`src/rtl/adder_pkg.sv`:
```
// KGP encodings, prefix-level arithmetic and pipeline depth derivation for the prefix adder.
// No state; helpers are evaluated at elaboration time.
package adder_pkg;

  typedef logic [1:0] kgp_t;

  localparam kgp_t KGP_K = 2'b00;
  localparam kgp_t KGP_G = 2'b11;
  localparam kgp_t KGP_P = 2'b10;

  function automatic int clog2(input int v);
    int r;
    r = 0;
    for (int i = 0; i < 31; i++) begin
      if ((1 << i) < v) r = i + 1;
    end
    return r;
  endfunction

  // One operand-capture stage plus enough stages to cover every prefix level.
  function automatic int calc_nstg(input int width, input int lvl_per_stg);
    return 1 + (clog2(width + 1) + lvl_per_stg - 1) / lvl_per_stg;
  endfunction

endpackage

```
`src/rtl/kgp_rd_cell.sv`:
```
// Kogge-Stone prefix node: a propagating high span defers to the low span.
// Purely combinational, no handshake.
module kgp_rd_cell
  import adder_pkg::*;
(
  input  kgp_t high,
  input  kgp_t low,
  output kgp_t res
);

  assign res = (high == KGP_P) ? low : high;

endmodule

```
`src/rtl/kgp_prefix_adder_pipe.sv`:
```
// Pipelined Kogge-Stone KGP adder/subtractor; result valid NSTG-1 edges after acceptance.
// Backpressure: out_ready low freezes every stage and drops in_ready; bubbles travel with data.
module kgp_prefix_adder_pipe
  import adder_pkg::*;
#(
  parameter int WIDTH       = 8,
  parameter int LVL_PER_STG = 2
) (
  input  logic             clk,
  input  logic             rst_n,
  input  logic             in_valid,
  output logic             in_ready,
  input  logic [WIDTH-1:0] a,
  input  logic [WIDTH-1:0] b,
  input  logic             cin,
  input  logic             sub,
  output logic             out_valid,
  input  logic             out_ready,
  output logic [WIDTH-1:0] sum,
  output logic             cout,
  output logic             ovf
);

  localparam int L    = clog2(WIDTH + 1);
  localparam int NSTG = calc_nstg(WIDTH, LVL_PER_STG);
  localparam int NMID = NSTG - 1;

  typedef kgp_t [WIDTH:0] kvec_t;

  typedef struct packed {
    logic [WIDTH-1:0] hx;
    logic             msb_same;
    logic             a_msb;
  } side_t;

  logic             stall;
  logic [WIDTH-1:0] b_eff;
  logic             c0;
  kvec_t            kgp_in;
  side_t            side_in;

  logic [NMID-1:0]  vld_q;
  kvec_t            pf_q   [NMID];
  side_t            side_q [NMID];
  kvec_t            pf_res [NMID];

  logic [WIDTH-1:0] sum_d;
  logic             cout_d;
  logic             ovf_d;

  assign stall    = out_valid & ~out_ready;
  assign in_ready = ~stall;

  assign b_eff = sub ? ~b : b;
  assign c0    = sub | cin;

  // Position 0 carries c0; positions 1..WIDTH hold the operand bits.
  always_comb begin
    kgp_in    = '0;
    kgp_in[0] = c0 ? KGP_G : KGP_K;
    for (int i = 0; i < WIDTH; i++) begin
      kgp_in[i+1] = {a[i] | b_eff[i], a[i] & b_eff[i]};
    end
  end

  always_comb begin
    side_in          = '0;
    side_in.hx       = a ^ b_eff;
    side_in.msb_same = (a[WIDTH-1] == b_eff[WIDTH-1]);
    side_in.a_msb    = a[WIDTH-1];
  end

  // Stage r applies levels r*LVL_PER_STG onward; levels beyond L pass straight through.
  for (genvar r = 0; r < NMID; r++) begin : g_stg
    for (genvar m = 0; m <= LVL_PER_STG; m++) begin : g_lvl
      kvec_t v;
      if (m == 0) begin : g_src
        assign v = pf_q[r];
      end else begin : g_red
        localparam int J = r * LVL_PER_STG + m - 1;
        for (genvar i = 0; i <= WIDTH; i++) begin : g_pos
          if (J < L && i >= (1 << J)) begin : g_cell
            kgp_rd_cell u_cell (
              .high (g_lvl[m-1].v[i]),
              .low  (g_lvl[m-1].v[i-(1<<J)]),
              .res  (v[i])
            );
          end else begin : g_pass
            assign v[i] = g_lvl[m-1].v[i];
          end
        end
      end
    end
    assign pf_res[r] = g_lvl[LVL_PER_STG].v;
  end

  // Fully resolved prefixes are G or K only: G means a carry into that bit.
  always_comb begin
    sum_d = '0;
    for (int i = 0; i < WIDTH; i++) begin
      sum_d[i] = side_q[NMID-1].hx[i] ^ (pf_res[NMID-1][i] == KGP_G);
    end
    cout_d = (pf_res[NMID-1][WIDTH] == KGP_G);
    ovf_d  = side_q[NMID-1].msb_same & (sum_d[WIDTH-1] != side_q[NMID-1].a_msb);
  end

  always_ff @(posedge clk or negedge rst_n) begin
    if (!rst_n) begin
      vld_q     <= '0;
      for (int r = 0; r < NMID; r++) begin
        pf_q[r]   <= '0;
        side_q[r] <= '0;
      end
      out_valid <= 1'b0;
      sum       <= '0;
      cout      <= 1'b0;
      ovf       <= 1'b0;
    end else if (!stall) begin
      vld_q[0]  <= in_valid;
      pf_q[0]   <= kgp_in;
      side_q[0] <= side_in;
      for (int r = 1; r < NMID; r++) begin
        vld_q[r]  <= vld_q[r-1];
        pf_q[r]   <= pf_res[r-1];
        side_q[r] <= side_q[r-1];
      end
      out_valid <= vld_q[NMID-1];
      sum       <= sum_d;
      cout      <= cout_d;
      ovf       <= ovf_d;
    end
  end

endmodule

```
`config.mk`:
```
export PLATFORM = ihp-sg13g2
export DESIGN_NAME = kgp_prefix_adder_pipe
export DESIGN_NICKNAME = d
export VERILOG_FILES = /design/src/rtl/adder_pkg.sv /design/src/rtl/kgp_rd_cell.sv /design/src/rtl/kgp_prefix_adder_pipe.sv
export SDC_FILE = /design/constraint.sdc
export NUM_CORES = 1
export LEC_CHECK = 0
export BUFFER_PORTS_ARGS = -buffer_cell sg13g2_buf_2
export CORE_ASPECT_RATIO = 1.25
export CORE_MARGIN = 22
export CORE_UTILIZATION = 57
export DETAILED_ROUTE_END_ITERATION = 10
export GPL_TIMING_DRIVEN = 0
export PLACE_DENSITY_LB_ADDON = 0.15
export SYNTH_ARGS = -nofsm -noshare
export SYNTH_HDL_FRONTEND = slang
export SYNTH_SLANG_ARGS = --single-unit
```
`constraint.sdc`:
```
create_clock -name clk -period 0.97 [get_ports clk]
set_input_delay 0.194 -clock clk [delete_from_list [all_inputs] [get_ports clk]]
set_output_delay 0.194 -clock clk [all_outputs]
set_load 0.03 [all_outputs]
```
`ihp-sg13g2_excerpts/config.mk`:
```
# From ihp-sg13g2/config.mk (excerpt)
# A value set with ?= is a default, which the design's own settings replace.
export DONT_USE_CELLS += \
sg13g2_lgcp_1 \
sg13g2_sighold \
sg13g2_slgcp_1 \
sg13g2_dfrbp_2
export IO_PLACER_V ?= Metal2
export IO_PLACER_H ?= Metal3
export CORE_MARGIN ?= 17.5
export PLACE_DENSITY ?= 0.65
export MIN_ROUTING_LAYER    ?= Metal2
export MAX_ROUTING_LAYER    ?= Metal5
```
`ihp-sg13g2_excerpts/tech.lef`:
```
# From ihp-sg13g2/lef/sg13g2_tech.lef (excerpt)
LAYER Metal1
  TYPE ROUTING ;
  DIRECTION HORIZONTAL ;
  PITCH 0.42 ;
  WIDTH 0.16 ;
END Metal1
LAYER Metal2
  TYPE ROUTING ;
  DIRECTION VERTICAL ;
  PITCH 0.48 ;
  WIDTH 0.20 ;
END Metal2
LAYER Metal3
  TYPE ROUTING ;
  DIRECTION HORIZONTAL ;
  PITCH 0.42 ;
  WIDTH 0.20 ;
END Metal3
LAYER Metal4
  TYPE ROUTING ;
  DIRECTION VERTICAL ;
  PITCH 0.48 ;
  WIDTH 0.20 ;
END Metal4
LAYER Metal5
  TYPE ROUTING ;
  DIRECTION HORIZONTAL ;
  PITCH 0.42 ;
  WIDTH 0.20 ;
END Metal5
# From ihp-sg13g2/lef/sg13g2_stdcell.lef (excerpt)
SITE CoreSite
  CLASS CORE ;
  SIZE 0.48 BY 3.78 ;
END CoreSite
```
`ihp-sg13g2_excerpts/setRC.tcl`:
```
# From ihp-sg13g2/setRC.tcl (excerpt)
# kohm/um and pF/um, for estimates until the routed wires are extracted.
set_layer_rc -layer Metal2 -resistance 2.53519E-03 -capacitance 1.69121E-04
set_layer_rc -layer Metal3 -resistance 1.54329E-03 -capacitance 1.82832E-04
set_layer_rc -layer Metal4 -resistance 6.31424E-04 -capacitance 1.66454E-04
set_layer_rc -layer Metal5 -resistance 6.84051E-04 -capacitance 8.57431E-05
set_wire_rc -signal -resistance 2.07259E-03 -capacitance 1.73072E-04
set_wire_rc -clock -resistance 2.48603E-03 -capacitance 1.44812E-04
```
`ihp-sg13g2_excerpts/cells.lib`:
```
/* Excerpt of the cell library that the flow read, with its values unchanged. It holds, for a
   selection of cell families, the type with the most total area after synthesis (run 1). It also
   covers part of the worst setup path after layout (run 1). Delay tables are given for some arcs of
   that path. The other tables are samples, cut to their first index points. Everything else is left
   out. */
/* ihp-sg13g2/lib/sg13g2_stdcell_typ_1p20V_25C.lib */
library (sg13g2_stdcell_typ_1p20V_25C) {
  delay_model : table_lookup;
  capacitive_load_unit (1,pf);
  leakage_power_unit : "1pW";
  time_unit : "1ns";
  voltage_unit : "1V";
  nom_temperature : 25;
  nom_voltage : 1.2;
  operating_conditions (sg13g2_stdcell_typ_1p20V_25C) {
    process : 1;
    temperature : 25;
    voltage : 1.2;
  }
  lu_table_template (TIMING_DELAY_7x7ds1) {
    variable_1 : input_net_transition;
    variable_2 : total_output_net_capacitance;
  }
  power_lut_template (passive_POWER_7x1ds1) {
    variable_1 : input_transition_time;
  }
  cell (sg13g2_a21oi_1) {
    area : 9.072;
    cell_leakage_power : 114.477;
    pin (Y) {
      direction : "output";
      function : "!((A1*A2)+B1)";
    }
    pin (A1) {
      direction : "input";
      capacitance : 0.00301392;
    }
    pin (A2) {
      direction : "input";
      capacitance : 0.00304949;
    }
    pin (B1) {
      direction : "input";
      capacitance : 0.00287829;
    }
  }
  cell (sg13g2_buf_1) {
    area : 7.2576;
    pin (X) {
      direction : "output";
      function : "A";
      timing () {
        related_pin : "A";
        timing_sense : positive_unate;
        timing_type : combinational;
        cell_fall (TIMING_DELAY_7x7ds1) {
          index_1 ("0.0186, 0.0966, 0.174, 0.3294, 0.6408, 1.263, 2.5074");
          index_2 ("0.001, 0.0234, 0.039, 0.0648, 0.108, 0.18, 0.3");
          values ( \
            "0.0526983, 0.107891, 0.142774, 0.200168, 0.296146, 0.455843, 0.722237", \
            "0.0854813, 0.142136, 0.177085, 0.234525, 0.330515, 0.491617, 0.756459", \
            "0.105421, 0.163464, 0.198522, 0.256115, 0.352066, 0.511884, 0.778005", \
            "0.132725, 0.194589, 0.229552, 0.287209, 0.383192, 0.54323, 0.809102", \
            "0.16867, 0.237272, 0.27227, 0.32979, 0.425438, 0.585066, 0.851331", \
            "0.212305, 0.292907, 0.329177, 0.387075, 0.482603, 0.641712, 0.908017", \
            "0.262584, 0.362418, 0.402889, 0.463657, 0.559591, 0.719389, 0.985341" \
          );
        }
      }
    }
    pin (A) {
      direction : "input";
      capacitance : 0.00226339;
    }
  }
  cell (sg13g2_dfrbpq_1) {
    area : 48.9888;
    cell_leakage_power : 510.516;
    pin (Q) {
      direction : "output";
      function : "IQ";
    }
    pin (CLK) {
      direction : "input";
      capacitance : 0.00276968;
      internal_power () {
        rise_power (passive_POWER_7x1ds1) {
          index_1 ("0.0186, 0.0966");
          values ( \
            "0.0110468, 0.0106605" \
          );
        }
      }
    }
    pin (D) {
      direction : "input";
      capacitance : 0.00141962;
    }
    pin (RESET_B) {
      direction : "input";
      capacitance : 0.00508666;
    }
    ff (IQ,IQN) {
      clear : "RESET_B'";
      clocked_on : "CLK";
      next_state : "D";
    }
  }
  cell (sg13g2_inv_8) {
    area : 18.144;
    pin (Y) {
      direction : "output";
      function : "!(A)";
      timing () {
        related_pin : "A";
        timing_sense : negative_unate;
        timing_type : combinational;
        cell_fall (TIMING_DELAY_7x7ds1) {
          index_1 ("0.0186, 0.0966, 0.174, 0.3294, 0.6408, 1.263, 2.5074");
          index_2 ("0.001, 0.1872, 0.312, 0.5184, 0.864, 1.44, 2.4");
          values ( \
            "0.0159371, 0.0723144, 0.107146, 0.164706, 0.26106, 0.421597, 0.689141", \
            "0.0310848, 0.117886, 0.155919, 0.214725, 0.311194, 0.471667, 0.73927", \
            "0.0387197, 0.151832, 0.196554, 0.260868, 0.359994, 0.520693, 0.788143", \
            "0.0482215, 0.202612, 0.260273, 0.338249, 0.449549, 0.617043, 0.885419", \
            "0.0610033, 0.277622, 0.355669, 0.458757, 0.597622, 0.791836, 1.07819", \
            "0.0778976, 0.381385, 0.493128, 0.634615, 0.822966, 1.07065, 1.41234", \
            "0.0993741, 0.516814, 0.678424, 0.88408, 1.14375, 1.48657, 1.93235" \
          );
        }
      }
    }
    pin (A) {
      direction : "input";
      capacitance : 0.0224507;
    }
  }
  cell (sg13g2_mux2_1) {
    area : 18.144;
    cell_leakage_power : 246.339;
    pin (X) {
      direction : "output";
      function : "(!S*A0)+(S*A1)";
    }
    pin (A0) {
      direction : "input";
      capacitance : 0.00278055;
    }
    pin (A1) {
      direction : "input";
      capacitance : 0.00288461;
    }
    pin (S) {
      direction : "input";
      capacitance : 0.00505031;
    }
  }
  cell (sg13g2_o21ai_1) {
    area : 9.072;
    cell_leakage_power : 126.64;
    pin (Y) {
      direction : "output";
      function : "!((A1+A2)*B1)";
      timing () {
        related_pin : "A2";
        timing_sense : negative_unate;
        timing_type : combinational;
        cell_rise (TIMING_DELAY_7x7ds1) {
          index_1 ("0.0186, 0.0966, 0.174, 0.3294, 0.6408, 1.263, 2.5074");
          index_2 ("0.001, 0.0234, 0.039, 0.0648, 0.108, 0.18, 0.3");
          values ( \
            "0.0584838, 0.216364, 0.323736, 0.501108, 0.797254, 1.29094, 2.11355", \
            "0.0878974, 0.251992, 0.359716, 0.537206, 0.834034, 1.32767, 2.1505", \
            "0.108542, 0.286795, 0.394957, 0.572486, 0.869307, 1.3633, 2.186", \
            "0.138326, 0.351492, 0.466028, 0.646014, 0.942668, 1.43697, 2.25916", \
            "0.182284, 0.454787, 0.590403, 0.787454, 1.09313, 1.58775, 2.4096", \
            "0.246029, 0.602823, 0.773941, 1.01491, 1.36082, 1.8818, 2.7062", \
            "0.341258, 0.812032, 1.03885, 1.34698, 1.78162, 2.39048, 3.28783" \
          );
        }
      }
    }
    pin (A1) {
      direction : "input";
      capacitance : 0.00337155;
    }
    pin (A2) {
      direction : "input";
      capacitance : 0.0033406;
    }
    pin (B1) {
      direction : "input";
      capacitance : 0.00320963;
    }
  }
  cell (sg13g2_xor2_1) {
    area : 14.5152;
    cell_leakage_power : 184.817;
    pin (X) {
      direction : "output";
      function : "(A^B)";
    }
    pin (A) {
      direction : "input";
      capacitance : 0.00574527;
    }
    pin (B) {
      direction : "input";
      capacitance : 0.00513561;
    }
  }
}
```
* Word level (Yosys, flattened, before mapping)
Cells that the tools add are included.
** Operators by class
- Equal/unequal tests :: 32
- Muxes and demuxes :: 23
- Bitwise logic cells :: 31
** Operators by type and width (count)
- $eq A2 B2 Y1 const B :: 30
- $mux W2 :: 22
- $and A1 B1 Y1 :: 10
- $or A1 B1 Y1 :: 9
- $mux W8 :: 1
- $not A8 Y8 :: 1
- $xor A1 B1 Y1 :: 8
- $xor A8 B8 Y8 :: 1
- $not A1 Y1 :: 2
- $eq A1 B1 Y1 :: 1
- $ne A1 B1 Y1 :: 1
** Storage, ports and cells
- Register bits after elaboration :: 69
- Input bits :: 22
- Output and inout port bits :: 12
- Logic and storage cells :: 115

* Longest topological paths before layout
Gate-level depths: netlist (run 1).
- Depth after elaboration :: 6
- Gate-level depth with buffers :: 6

* By module
Synthesis (run 1) repeated with hierarchy kept, for this count alone.
** Unflattened totals
- Cell total of the unflattened synthesis :: 299
- Area, all modules :: 5724.4 sq um
** Modules (own cells, without submodules)
- kgp_prefix_adder_pipe :: times used 1, cells each 236, area each 5152.9 sq um, seq. area each 3282.2 sq um
- kgp_rd_cell :: times used 21, cells each 3, area each 27.2 sq um, seq. area each 0.0 sq um

* Least setup slack after synthesis (run 1)
No wires, ideal clock.
- Kind :: reg-to-reg
- Start :: register out_valid
- End :: register pf_q, in the netlist g_stg[1].g_lvl[0].v[7]
- Setup time :: 123 ps
- Data arrival time :: 756 ps
- Data required time :: 847 ps
- Path slack :: 91 ps
- Cell stages (with the launch flop) :: 6
- Period minus slack after synthesis :: 879 ps
- Cell sequence :: dfrbpq_1 > nor2b_2 > buf_8 > inv_4 > buf_4 > mux2_2
** Between the ends
- Word-level cells in the longest chain between the ends :: 1
** RTL lines
- from (decl) :: line kgp_prefix_adder_pipe.sv:17 : output logic out_valid,
- from (signal assigned) :: line kgp_prefix_adder_pipe.sv:127 : out_valid <= vld_q[NMID-1];
- $and A1 B1 Y1 :: line kgp_prefix_adder_pipe.sv:51 : assign stall = out_valid & ~out_ready;
- to (signal, indexed assignment) :: line kgp_prefix_adder_pipe.sv:124 : pf_q[r] <= pf_res[r-1];
- to (decl) :: line kgp_prefix_adder_pipe.sv:43 : kvec_t pf_q [NMID];
No other way between the ends.
A chain may end at the register's enable or synchronous reset.

* Worst setup path after layout (run 1)
- Start :: register out_valid
- End :: register pf_q, in the netlist g_stg[0].g_lvl[0].v[14]
The elaborated chain is that of the path after synthesis.

* The excerpt's cells in the synthesized netlist (run 1)
** Instances and area
- dfrbpq_1 :: count 67, total area 3282.2 sq um
- mux2_1 :: count 25, total area 453.6 sq um
- o21ai_1 :: count 42, total area 381.0 sq um
- a21oi_1 :: count 32, total area 290.3 sq um
- xor2_1 :: count 13, total area 188.7 sq um
- other types (17) :: count 94, total area 874.5 sq um
- total :: count 273, total area 5470.4 sq um

* Worst setup path after layout (run 1), arc by arc
Loads are pin plus wire capacitance. Wire resistance can move a delay away from a plain table lookup.
** Launch
- Kind :: reg-to-reg
- Launch clock arrival :: 0.3265 ns
** Arcs
- dfrbpq_1 :: pins CLK -> Q, edge in and out rise -> rise, input wire delay 0.0000 ns, input transition 0.0336 ns, fanout 2, output load 0.0084 pF, cell delay 0.1851 ns, arrival at the output 0.5116 ns
- nor2b_2 :: pins B_N -> Y, edge in and out rise -> rise, input wire delay 0.0001 ns, input transition 0.0440 ns, fanout 2, output load 0.0181 pF, cell delay 0.1413 ns, arrival at the output 0.6530 ns
- buf_8 :: pins A -> X, edge in and out rise -> rise, input wire delay 0.0003 ns, input transition 0.0895 ns, fanout 2, output load 0.0331 pF, cell delay 0.1028 ns, arrival at the output 0.7561 ns
- inv_8 :: pins A -> Y, edge in and out rise -> fall, input wire delay 0.0007 ns, input transition 0.0320 ns, fanout 3, output load 0.0257 pF, cell delay 0.0267 ns, arrival at the output 0.7835 ns
- buf_1 :: pins A -> X, edge in and out fall -> fall, input wire delay 0.0000 ns, input transition 0.0178 ns, fanout 1, output load 0.0214 pF, cell delay 0.1022 ns, arrival at the output 0.8857 ns
- buf_16 :: pins A -> X, edge in and out fall -> fall, input wire delay 0.0004 ns, input transition 0.0741 ns, fanout 2, output load 0.0265 pF, cell delay 0.0940 ns, arrival at the output 0.9802 ns
- buf_16 :: pins A -> X, edge in and out fall -> fall, input wire delay 0.0005 ns, input transition 0.0227 ns, fanout 4, output load 0.0573 pF, cell delay 0.0747 ns, arrival at the output 1.0554 ns
- buf_8 :: pins A -> X, edge in and out fall -> fall, input wire delay 0.0005 ns, input transition 0.0261 ns, fanout 3, output load 0.0217 pF, cell delay 0.0739 ns, arrival at the output 1.1298 ns
- buf_8 :: pins A -> X, edge in and out fall -> fall, input wire delay 0.0002 ns, input transition 0.0236 ns, fanout 8, output load 0.0431 pF, cell delay 0.0800 ns, arrival at the output 1.2100 ns
- o21ai_1 :: pins A2 -> Y, edge in and out fall -> rise, input wire delay 0.0001 ns, input transition 0.0306 ns, fanout 1, output load 0.0095 pF, cell delay 0.1231 ns, arrival at the output 1.3332 ns
** End of the path
- Data arrival time :: 1.3334 ns
- Data required time :: 1.1496 ns
- Path slack :: -0.1837 ns

==> flow_summary_export.csv, run 1 <==
group,metric,value,unit
global_routing,grt_overflow,0,
timing,setup_slack,-0.1837,ns
setup_path,reg2reg_to,"g_stg[0].g_lvl[0].v[14]",
cts,cts_root_buf,"buf_4",
power_and_ir_drop,ir_drop,0.03607,V
setup_path,worstPathRequired,1.15,ns
global_routing,grt_antenna_before_repair,0,
logic_synthesis,synth_cell_types,22,
timing,worst_pin_slew,0.2675,ns
detailed_routing,viasPerCell,6.173,
cells_and_area,drive_above_1_share,22.16,%
cts,tritoncts,"built",
detailed_routing,drt_iter0_markers,128,
logic_synthesis,synth_top_flop_cell,"dfrbpq_1",
placed_design,place.gp.congestion,0.5059,
placed_design,dp_hpwl,7331,um
logic_synthesis,syn_area_per_cell,20.04,sq um
logic_synthesis,yosysMostFrequentCell,"dfrbpq_1",
detailed_routing,drc,0,
logic_synthesis,syn_nets,295,
floorplan,start_util,59.16,%
hold_path,whs_endpoint,"g_stg[0].g_lvl[0].v[8]",
detailed_routing,drtAntennaViolNets,0,
power_and_ir_drop,p_total,9.664,mW
power_and_ir_drop,p_leak,207.3,nW
cts,cts-buffers-inserted,17,
outcome,violations,"fanout limit, setup timing",
hold_path,min-delay-start,"a[3]",
hold_path,whs_path_depth,3,
timing,skew,0.004456,ns
timing,fmax,0.8668,GHz
logic_synthesis,yosysSeqAreaShare,60.00,%
cells_and_area,diodes,0,
timing,finalSetupViolations,61,
cells_and_area,nets,381,
floorplan,die_y,153.5,um
logic_synthesis,yosysTopAreaCellShare,60.00,%
logic_synthesis,synthTopCellsByCount,"dfrbpq_1, o21ai_1, a21oi_1",
job,maxCapViolCount,0,
placed_design,portBuffers,32,
power_and_ir_drop,powerDensity,1392,mW/mm^2
cts,cts-htree-levels,4,
cells_and_area,fill_cells,366,
hold_path,hp-class,"primary input to flop",
floorplan,taps,0,
setup_path,worstRegToRegCells,9,
cells_and_area,area_growth,26.93,%
setup_path,crit_path_end_kind,"flop",
cts,insertion_delay,0.33,ns
cts,clk_pin_slew,0.03,ns
setup_path,crit_path_max_fanout,8,
detailed_routing,vias,2284,
global_routing,grt_first_pass_wirelength,15900,um
floorplan,die-area,0.02021,sq mm
floorplan,coreArea,0.009246,sq mm
setup_path,timing.rr.start,"out_valid",
timing,rsz0062_at_grt,"yes",
logic_synthesis,synth_area,0.005470,sq mm
cts,clk_path_buf_depth,2,
logic_synthesis,ys_ff_latch,67,
timing,period_share,118.9,%
setup_path,regToRegSetupSlack,-0.18,ns
timing,maxSlewViolCount,0,
floorplan,pin_count,34,
setup_path,arrival,1.33,ns
global_routing,grt_util_all_layers,7.279,%
placed_design,place_area,0.005928,sq mm
detailed_routing,wl_per_cell,28.57,um
outcome,status,"complete, but fails checks",
global_routing,grt_max_degree,17,
detailed_routing,routed_wl,10570,um
floorplan,die-width,131.6,um
logic_synthesis,syn_inst,273,
detailed_routing,first_pass_iters,4,
timing,fin_crit,1.154,ns
setup_path,crit_path_start_kind,"flop",
global_routing,grt_pass1_vias,2351,
cells_and_area,final_area,0.006944,sq mm
timing,drv_fanout,1,
logic_synthesis,synth_top_cell_by_area,"dfrbpq_1",
timing,hold_violations,0,
cts,clkSinkCount,67,
floorplan,num_rows,28,
logic_synthesis,ys_warn_count,1,
timing,slew_headroom,89.33,%
logic_synthesis,synth_area_leaders,"dfrbpq_1, mux2_1, o21ai_1, a21oi_1, xor2_1",
setup_path,crit_type,"flop to flop",
-- layout by cell type, fill, tap and decap left out --
master     n
buf_8     23
nand2_1   15
o21ai_1   42
nor2_1     8
xnor2_1   11
xor2_1    13
buf_2     37
a21oi_2    1
buf_1     19
nor2b_1    3
buf_16     9
nand2b_1   1
nor2b_2    1
dfrbpq_1  67
nor3_1     8
mux2_2     1
a221oi_1   1
nor2_2     1
inv_1     32
and2_1     2
a21oi_1   31
buf_4      8
a21o_1     2
mux2_1    25
nand3_1    8
inv_8      1
-- registers in the layout, summed over array words and instances (netlist names) --
signal	count
cout	1
out_valid	1
g_stg.g_lvl.v	34
sum	8
ovf	1
vld_q	2
side_q	20
-- stage by stage --
stage                     std cells  utilization, %  hold slack (ns)  setup TNS, ns  worst slack, ns
after detailed placement        328           64.11           0.2750         -28.54          -0.6032
after floorplan                 273               -           0.2614              0          0.09077
after global routing            370           75.10          0.03227         -7.868          -0.2083
after global placement          305           62.30           0.2671         -17.51          -0.2703
after CTS                       364           73.51          0.04029        -0.3547          -0.1991
final                           370           75.10          0.05339         -4.987          -0.1837
-- timing repair --
| item | 4_1_cts | 5_1_grt |
|---|---|---|
| pin swaps | 1 | 0 |
| hold buffers | 0 | 0 |
| hold endpoints to repair | 0 | 0 |
| resized for setup | 44 | 14 |
| setup endpoints to repair | 64 | 54 |
| setup buffers | 7 | 8 |
-- power breakdown --
part	switching (mW)	internal, mW	total (mW)
Clock	0.777	1.28	2.06
Sequential	0.379	4.95	5.33
Combinational	1.07	1.21	2.28
-- layout make-up --
type	instances	area, sq um	area share (%)
Multi-Input combinational cell	174	1929	27.78
Inverter	20	121.6	1.751
Timing Repair Buffer	68	870.9	12.54
Clock buffer	17	391.9	5.644
Buffer	11	277.6	3.998
Clock inverter	13	70.76	1.019
Sequential cell	67	3282	47.27
-- worst max-delay path by stage --
stage	from	endpoint	slack, ns	cells after the start
floorplan	out_valid	g_stg[1].g_lvl[0].v[7]	0.09	5
global placement	rst_n	sum[2]	-0.27	1
detailed placement	out_ready	g_stg[1].g_lvl[0].v[17]	-0.60	9
CTS	out_valid	in_ready	-0.20	6
global route	out_valid	g_stg[0].g_lvl[0].v[14]	-0.21	9
finish	out_valid	g_stg[0].g_lvl[0].v[14]	-0.18	9
-- routing by layer --
layer	routed length [um]	global-route usage (%)	vias up
Metal1	-	-	1173
Metal2	5607	18.85	1048
Metal3	4517	11.19	58
Metal4	419	0	5
Metal5	26	0	-
-- critical path, stage by stage (launching register included) --
cell,delay (ns)
dfrbpq_1,0.19
nor2b_2,0.14
buf_8,0.10
inv_8,0.03
buf_1,0.10
buf_16,0.09
buf_16,0.07
buf_8,0.07
buf_8,0.08
o21ai_1,0.12
-- logic make-up (layout without fill, tap and decap cells) --
group                     after synthesis  in the layout  synth area share [%]
DFF                                    67             67                 60.00
muxes                                  26             26                 8.657
and+or+nand+nor                        47             47                 7.065
AOI/OAI and AO/OA                      77             77                 13.00
buffers and inverters                  32            129                 4.909
xor gates and xnor gates               24             24                 6.368
Power figures use the tool's default switching activity.
==> inputs of run 2 (changes only) <==
BUFFER_PORTS_ARGS = -buffer_cell sg13g2_buf_4   (was -buffer_cell sg13g2_buf_2)
==> run 2 against run 1 <==
- the run still ends with fanout limit, setup timing unresolved
- sequential power about the same
- worst setup slack better by 0.046 ns
- non-clock buffer count unchanged
- largest power group unchanged
- critical endpoint is now in_ready
- hold slack worse by 0.021 ns
- combinational power about the same
- largest cell class unchanged
- sequential cell count unchanged
- critical path type is now flop to primary output
- count of clock-buffer cells in the layout unchanged
- sequential share of layout area down 0.16 points
==> flow_summary_export.csv, run 2 (synthesis results as in run 1) <==
group,metric,value,unit
outcome,status,"complete, but fails checks",
outcome,violations,"fanout limit, setup timing",
cts,cts-htree-levels,4,
power_and_ir_drop,p_leak,203.8,nW
timing,fmax,0.9026,GHz
setup_path,worstPathRequired,0.78,ns
setup_path,arrival,0.91,ns
cells_and_area,multi_input_comb_area,0.001940,sq mm
global_routing,grt_max_degree,17,
timing,skew,0.006098,ns
cells_and_area,area_growth,27.36,%
cts,clkSinkCount,67,
detailed_routing,drtAntennaViolNets,0,
global_routing,grt_overflow,0,
job,maxCapViolCount,0,
timing,fin_crit,1.108,ns
setup_path,crit_top_cell,"buf_16",
setup_path,worstRegToRegCells,8,
cts,cts-buffers-inserted,17,
timing,maxSlewViolCount,0,
detailed_routing,drt_iter0_markers,98,
cells_and_area,fill_cells,380,
global_routing,grt_antenna_before_repair,0,
hold_path,min-delay-start,"a[5]",
cells_and_area,final_cell_mix,"dfrbpq_1, o21ai_1, buf_4",
detailed_routing,first_pass_iters,4,
setup_path,startpoint,"out_valid",
detailed_routing,routed_wl,10220,um
timing,finalSetupViolations,42,
setup_path,regToRegSetupSlack,-0.11,ns
setup_path,crit_path_max_fanout,5,
timing,hold_violations,0,
floorplan,coreArea,0.009246,sq mm
detailed_routing,vias,2252,
placed_design,portBuffers,32,
timing,slew_headroom,89.99,%
setup_path,max_stage_delay,0.18,ns
detailed_routing,drc,0,
floorplan,die-width,131.6,um
global_routing,grt_pass1_vias,2413,
setup_path,crit_slowest_cell,"dfrbpq_1",
cts,cts_hold_buf,0,
detailed_routing,wl_per_cell,27.63,um
cells_and_area,diodes,0,
cells_and_area,largest_register_ffs,34,
global_routing,grt_first_pass_wirelength,15880,um
power_and_ir_drop,ir_drop,0.008804,V
timing,hold_slack,0.03238,ns
setup_path,reg2reg_to,"g_stg[0].g_lvl[0].v[6]",
timing,rsz0062_at_grt,"yes",
floorplan,num_rows,28,
cts,clk_path_buf_depth,2,
timing,setup_slack,-0.1380,ns
setup_path,crit_path_end_kind,"primary output",
cts,clk_pin_slew,0.03,ns
cells_and_area,drive_above_1_share,21.89,%
floorplan,pin_count,34,
placed_design,dp_hpwl,7339,um
timing,period_share,114.2,%
floorplan,die_y,153.5,um
floorplan,start_util,59.16,%
timing,drv_fanout,1,
cells_and_area,layout_commonest_cell,"dfrbpq_1",
timing,worst_pin_slew,0.2511,ns
cells_and_area,nets,381,
setup_path,worstPathCellList,"nor2b_2, buf_8, inv_16, buf_16, buf_16",
detailed_routing,viasPerCell,6.086,
cts,tritoncts,"built",
power_and_ir_drop,powerDensity,1392,mW/mm^2
detailed_routing,wl_metal2,5472,um
cts,cts_root_buf,"buf_4",
cts,insertion_delay,0.34,ns
global_routing,grt_util_all_layers,7.199,%
placed_design,place.gp.congestion,0.5055,
timing,tns,-2.609,ns
setup_path,timing.rr.start,"out_valid",
setup_path,crit_path_start_kind,"flop",
setup_path,crit_end,"in_ready",
setup_path,crit_type,"flop to primary output",
detailed_routing,routed-wl-metal4,345,um
hold_path,hp-class,"primary input to flop",
cells_and_area,final_core_util,75.35,%
floorplan,taps,0,
cells_and_area,seqCellArea,0.003282,sq mm
detailed_routing,wl_metal3,4401,um
floorplan,die-area,0.02021,sq mm
run 2: changes by cell type in the layout (fill, tap and decap cells not counted):
cell / previous run / this run
buf_4: 8 / 39
nor3_2: 0 / 1
inv_8: 1 / 0
inv_16: 0 / 1
nor3_1: 8 / 7
buf_16: 9 / 2
buf_8: 23 / 29
buf_1: 19 / 22
nor2_1: 8 / 7
buf_2: 37 / 4
nor2_2: 1 / 2
run 2: worst min-delay path by stage:
stage,end,slack [ns],cells past startpoint
after floorplan,g_stg[1].g_lvl[0].v[3],0.26,2
after global placement,out_valid,0.27,1
after detailed placement,out_valid,0.28,1
after CTS,g_stg[0].g_lvl[0].v[12],0.02,3
after global routing,g_stg[0].g_lvl[0].v[12],0.01,3
final,g_stg[0].g_lvl[0].v[12],0.03,3
run 2: power by group:
group / total, mW / switching (mW) / internal, mW
Sequential: 5.34 / 0.389 / 4.95
Combinational: 2.29 / 1.07 / 1.21
Clock: 2.07 / 0.791 / 1.28
run 2: area by class of cell:
type	count	area share (%)
clock inverters	13	1.016
repair buffers	68	13.41
plain buffers	11	3.021
multi-input cells	174	27.84
inverters	20	1.979
clock buffers	17	5.625
flip-flops and latches	67	47.11
run 2: critical path, delay by kind of cell (launching register included):
kind          cells  cell delay (ns)
flops             1             0.18
simple gates      1             0.13
buf+inv           4             0.27
run 2: metal layers:
metal   vias to the layer above  part of all wire (%)  GRT usage [%]
Metal1                     1167                     -              -
Metal2                     1030                    54          18.52
Metal3                       53                    43          11.11
Metal4                        2                   3.4        0.06895
Metal5                        -                0.0098              0
run 2: what timing repair did:
| action | CTS | global route |
|---|---|---|
| resized for setup | 29 | 23 |
| endpoints found under the setup margin | 63 | 58 |
| setup buffers | 8 | 5 |
| endpoints found under the hold margin | 0 | 0 |
| pin swaps | 0 | 1 |
run 2: through the flow:
stage | setup WS (ns) | power (mW) | instance area, sq um | instances
6_report | -0.1380 | 9.697 | 6967 | 370
5_1_grt | -0.2129 | 10.12 | 6967 | 370
4_1_cts | -0.2037 | 9.582 | 6795 | 366
3_5_place_dp | -0.6042 | 7.346 | 6109 | 329
3_3_place_gp | 0.01255 | 7.208 | 5935 | 305
2_1_floorplan | 0.09077 | 6.573 | 5470 | 273
==> inputs of run 3 (changes only) <==
SETUP_SLACK_MARGIN = 0.02   (was not set)
==> run 3 against run 2 <==
- the flow still finishes with violations (fanout limit, setup timing)
- worst setup slack got worse by 0.037 ns
- count of clock-buffer cells in the layout unchanged
- via count rose by 2.0%
- sequential share of layout area shrank 1.2 points
- clock power barely moved
- wire length grew 2.8%
- power is 1.5% higher
- largest power group unchanged
==> flow_summary_export.csv, run 3 (synthesis results as in run 1) <==
group,metric,value,unit
timing,worst_pin_slew,0.2505,ns
floorplan,die-width,131.6,um
floorplan,start_util,59.16,%
cells_and_area,area_growth,30.65,%
floorplan,die_y,153.5,um
setup_path,crit_type,"flop to primary output",
detailed_routing,viasPerCell,6.194,
setup_path,crit_path_end_kind,"primary output",
floorplan,taps,0,
cts,cts_hold_buf,0,
detailed_routing,vias,2298,
setup_path,worstPathRequired,0.78,ns
timing,rsz0062_at_grt,"yes",
hold_path,hp-class,"primary input to flop",
placed_design,place.gp.congestion,0.5055,
hold_path,whs_path_depth,3,
setup_path,worstRegToRegCells,8,
cells_and_area,fill_cells,357,
floorplan,coreArea,0.009246,sq mm
outcome,violations,"fanout limit, setup timing",
global_routing,grt_pass1_vias,2412,
cts,cts-htree-levels,4,
floorplan,die-area,0.02021,sq mm
cts,clkSinkCount,67,
timing,tns,-3.397,ns
timing,fin_crit,1.145,ns
cts,clk_path_buf_depth,2,
cells_and_area,layout_commonest_cell,"dfrbpq_1",
detailed_routing,drc,0,
job,maxCapViolCount,0,
detailed_routing,routed_wl,10510,um
global_routing,grt_max_degree,17,
cts,insertion_delay,0.33,ns
setup_path,crit_path_start_kind,"flop",
placed_design,place_area,0.006109,sq mm
power_and_ir_drop,p_leak,200.4,nW
detailed_routing,first_pass_iters,4,
placed_design,portBuffers,32,
timing,setup_slack,-0.1754,ns
cells_and_area,largest_register_ffs,34,
cts,clk_pin_slew,0.03,ns
power_and_ir_drop,powerDensity,1378,mW/mm^2
global_routing,grt_antenna_before_repair,0,
cts,cts_root_buf,"buf_4",
timing,fmax,0.8730,GHz
cts,cts-buffers-inserted,17,
timing,drv_fanout,1,
placed_design,dp_hpwl,7339,um
setup_path,arrival,0.95,ns
detailed_routing,drtAntennaViolNets,0,
cells_and_area,final_cell_mix,"dfrbpq_1, o21ai_1, buf_4",
timing,slew_headroom,90.01,%
detailed_routing,wl_per_cell,28.33,um
timing,period_share,118.1,%
setup_path,crit_path_max_fanout,4,
global_routing,grt_util_all_layers,7.214,%
power_and_ir_drop,ir_drop,0.008856,V
placed_design,pre_cts_ws,-0.6042,ns
floorplan,pin_count,34,
cells_and_area,final_area,0.007147,sq mm
detailed_routing,drt_iter0_markers,125,
timing,finalSetupViolations,49,
timing,maxSlewViolCount,0,
global_routing,grt_overflow,0,
cells_and_area,nets,382,
global_routing,grt_first_pass_wirelength,15880,um
cells_and_area,drive_above_1_share,23.45,%
cts,tritoncts,"built",
timing,hold_violations,0,
timing,skew,0.003916,ns
power_and_ir_drop,p_total,9.847,mW
outcome,status,"complete, but fails checks",
floorplan,num_rows,28,
cells_and_area,diodes,0,
[run 3: cell count changes in the layout (fill, tap and decap cells not counted)]
cell     change
buf_1        -2
buf_16       +4
buf_2        +2
buf_4        -6
buf_8        +3
nand2_1      -1
nand2_2      +1
nor2_1       -2
nor2_2       +2
[run 3: timing repair]
item,4_1_cts,5_1_grt
setup endpoints to repair,64,60
pin swaps,0,0
gates resized for setup,33,36
setup buffers,8,7
[run 3: per-stage QoR]
step | cells | util (%) | hold WS (ns)
after global routing | 371 | 77.30 | 0.02772
after CTS | 366 | 73.88 | 0.02013
final | 371 | 77.30 | 0.03621
after detailed placement | 329 | 66.07 | 0.2763
after global placement | 305 | 64.19 | 0.2666
after floorplan | 273 | - | 0.2614
[run 3: cell type report]
type                            instances  area [sq um]  share of cell area, %
Multi-Input combinational cell        174          1950                  27.29
Clock buffer                           17         391.9                  5.484
Sequential cell                        67          3282                  45.93
Timing Repair Buffer                   69          1041                  14.57
Buffer                                 11         272.2                  3.808
Inverter                               20         137.9                  1.929
Clock inverter                         13         70.76                 0.9901
[run 3: path summary, 6_finish.rpt]
path,slack (ns),startpoint,to
setup / recovery,-0.18,out_valid,in_ready
hold / removal,0.04,a[0],g_stg[0].g_lvl[0].v[2]
setup reg to reg,-0.14,out_valid,g_stg[0].g_lvl[0].v[6]
hold reg to reg,0.28,sum[2],sum[2]
max in group asynchronous,0.16,rst_n,g_stg[1].g_lvl[0].v[2]
min in group asynchronous,0.24,rst_n,side_q[17]
[run 3: metal layers]
layer   vias to the layer above  wire length (um)  GRT usage [%]  part of all wire [%]
Metal3                       69              4430          11.12                    42
Metal1                     1169                 -              -                     -
Metal2                     1057              5593          18.55                    53
Metal5                        -                32              0                  0.30
Metal4                        3               453        0.09193                   4.3
[run 3: power by group]
group	switching (mW)	total [mW]	internal, mW
clock network	0.792	2.07	1.28
registers	0.392	5.34	4.95
logic	1.10	2.43	1.33
[run 3: critical path, stage by stage, from the launching register on]
cell      delay, ns
dfrbpq_1       0.19
nor2b_2        0.15
buf_8          0.11
inv_16         0.03
buf_16         0.07
buf_16         0.07
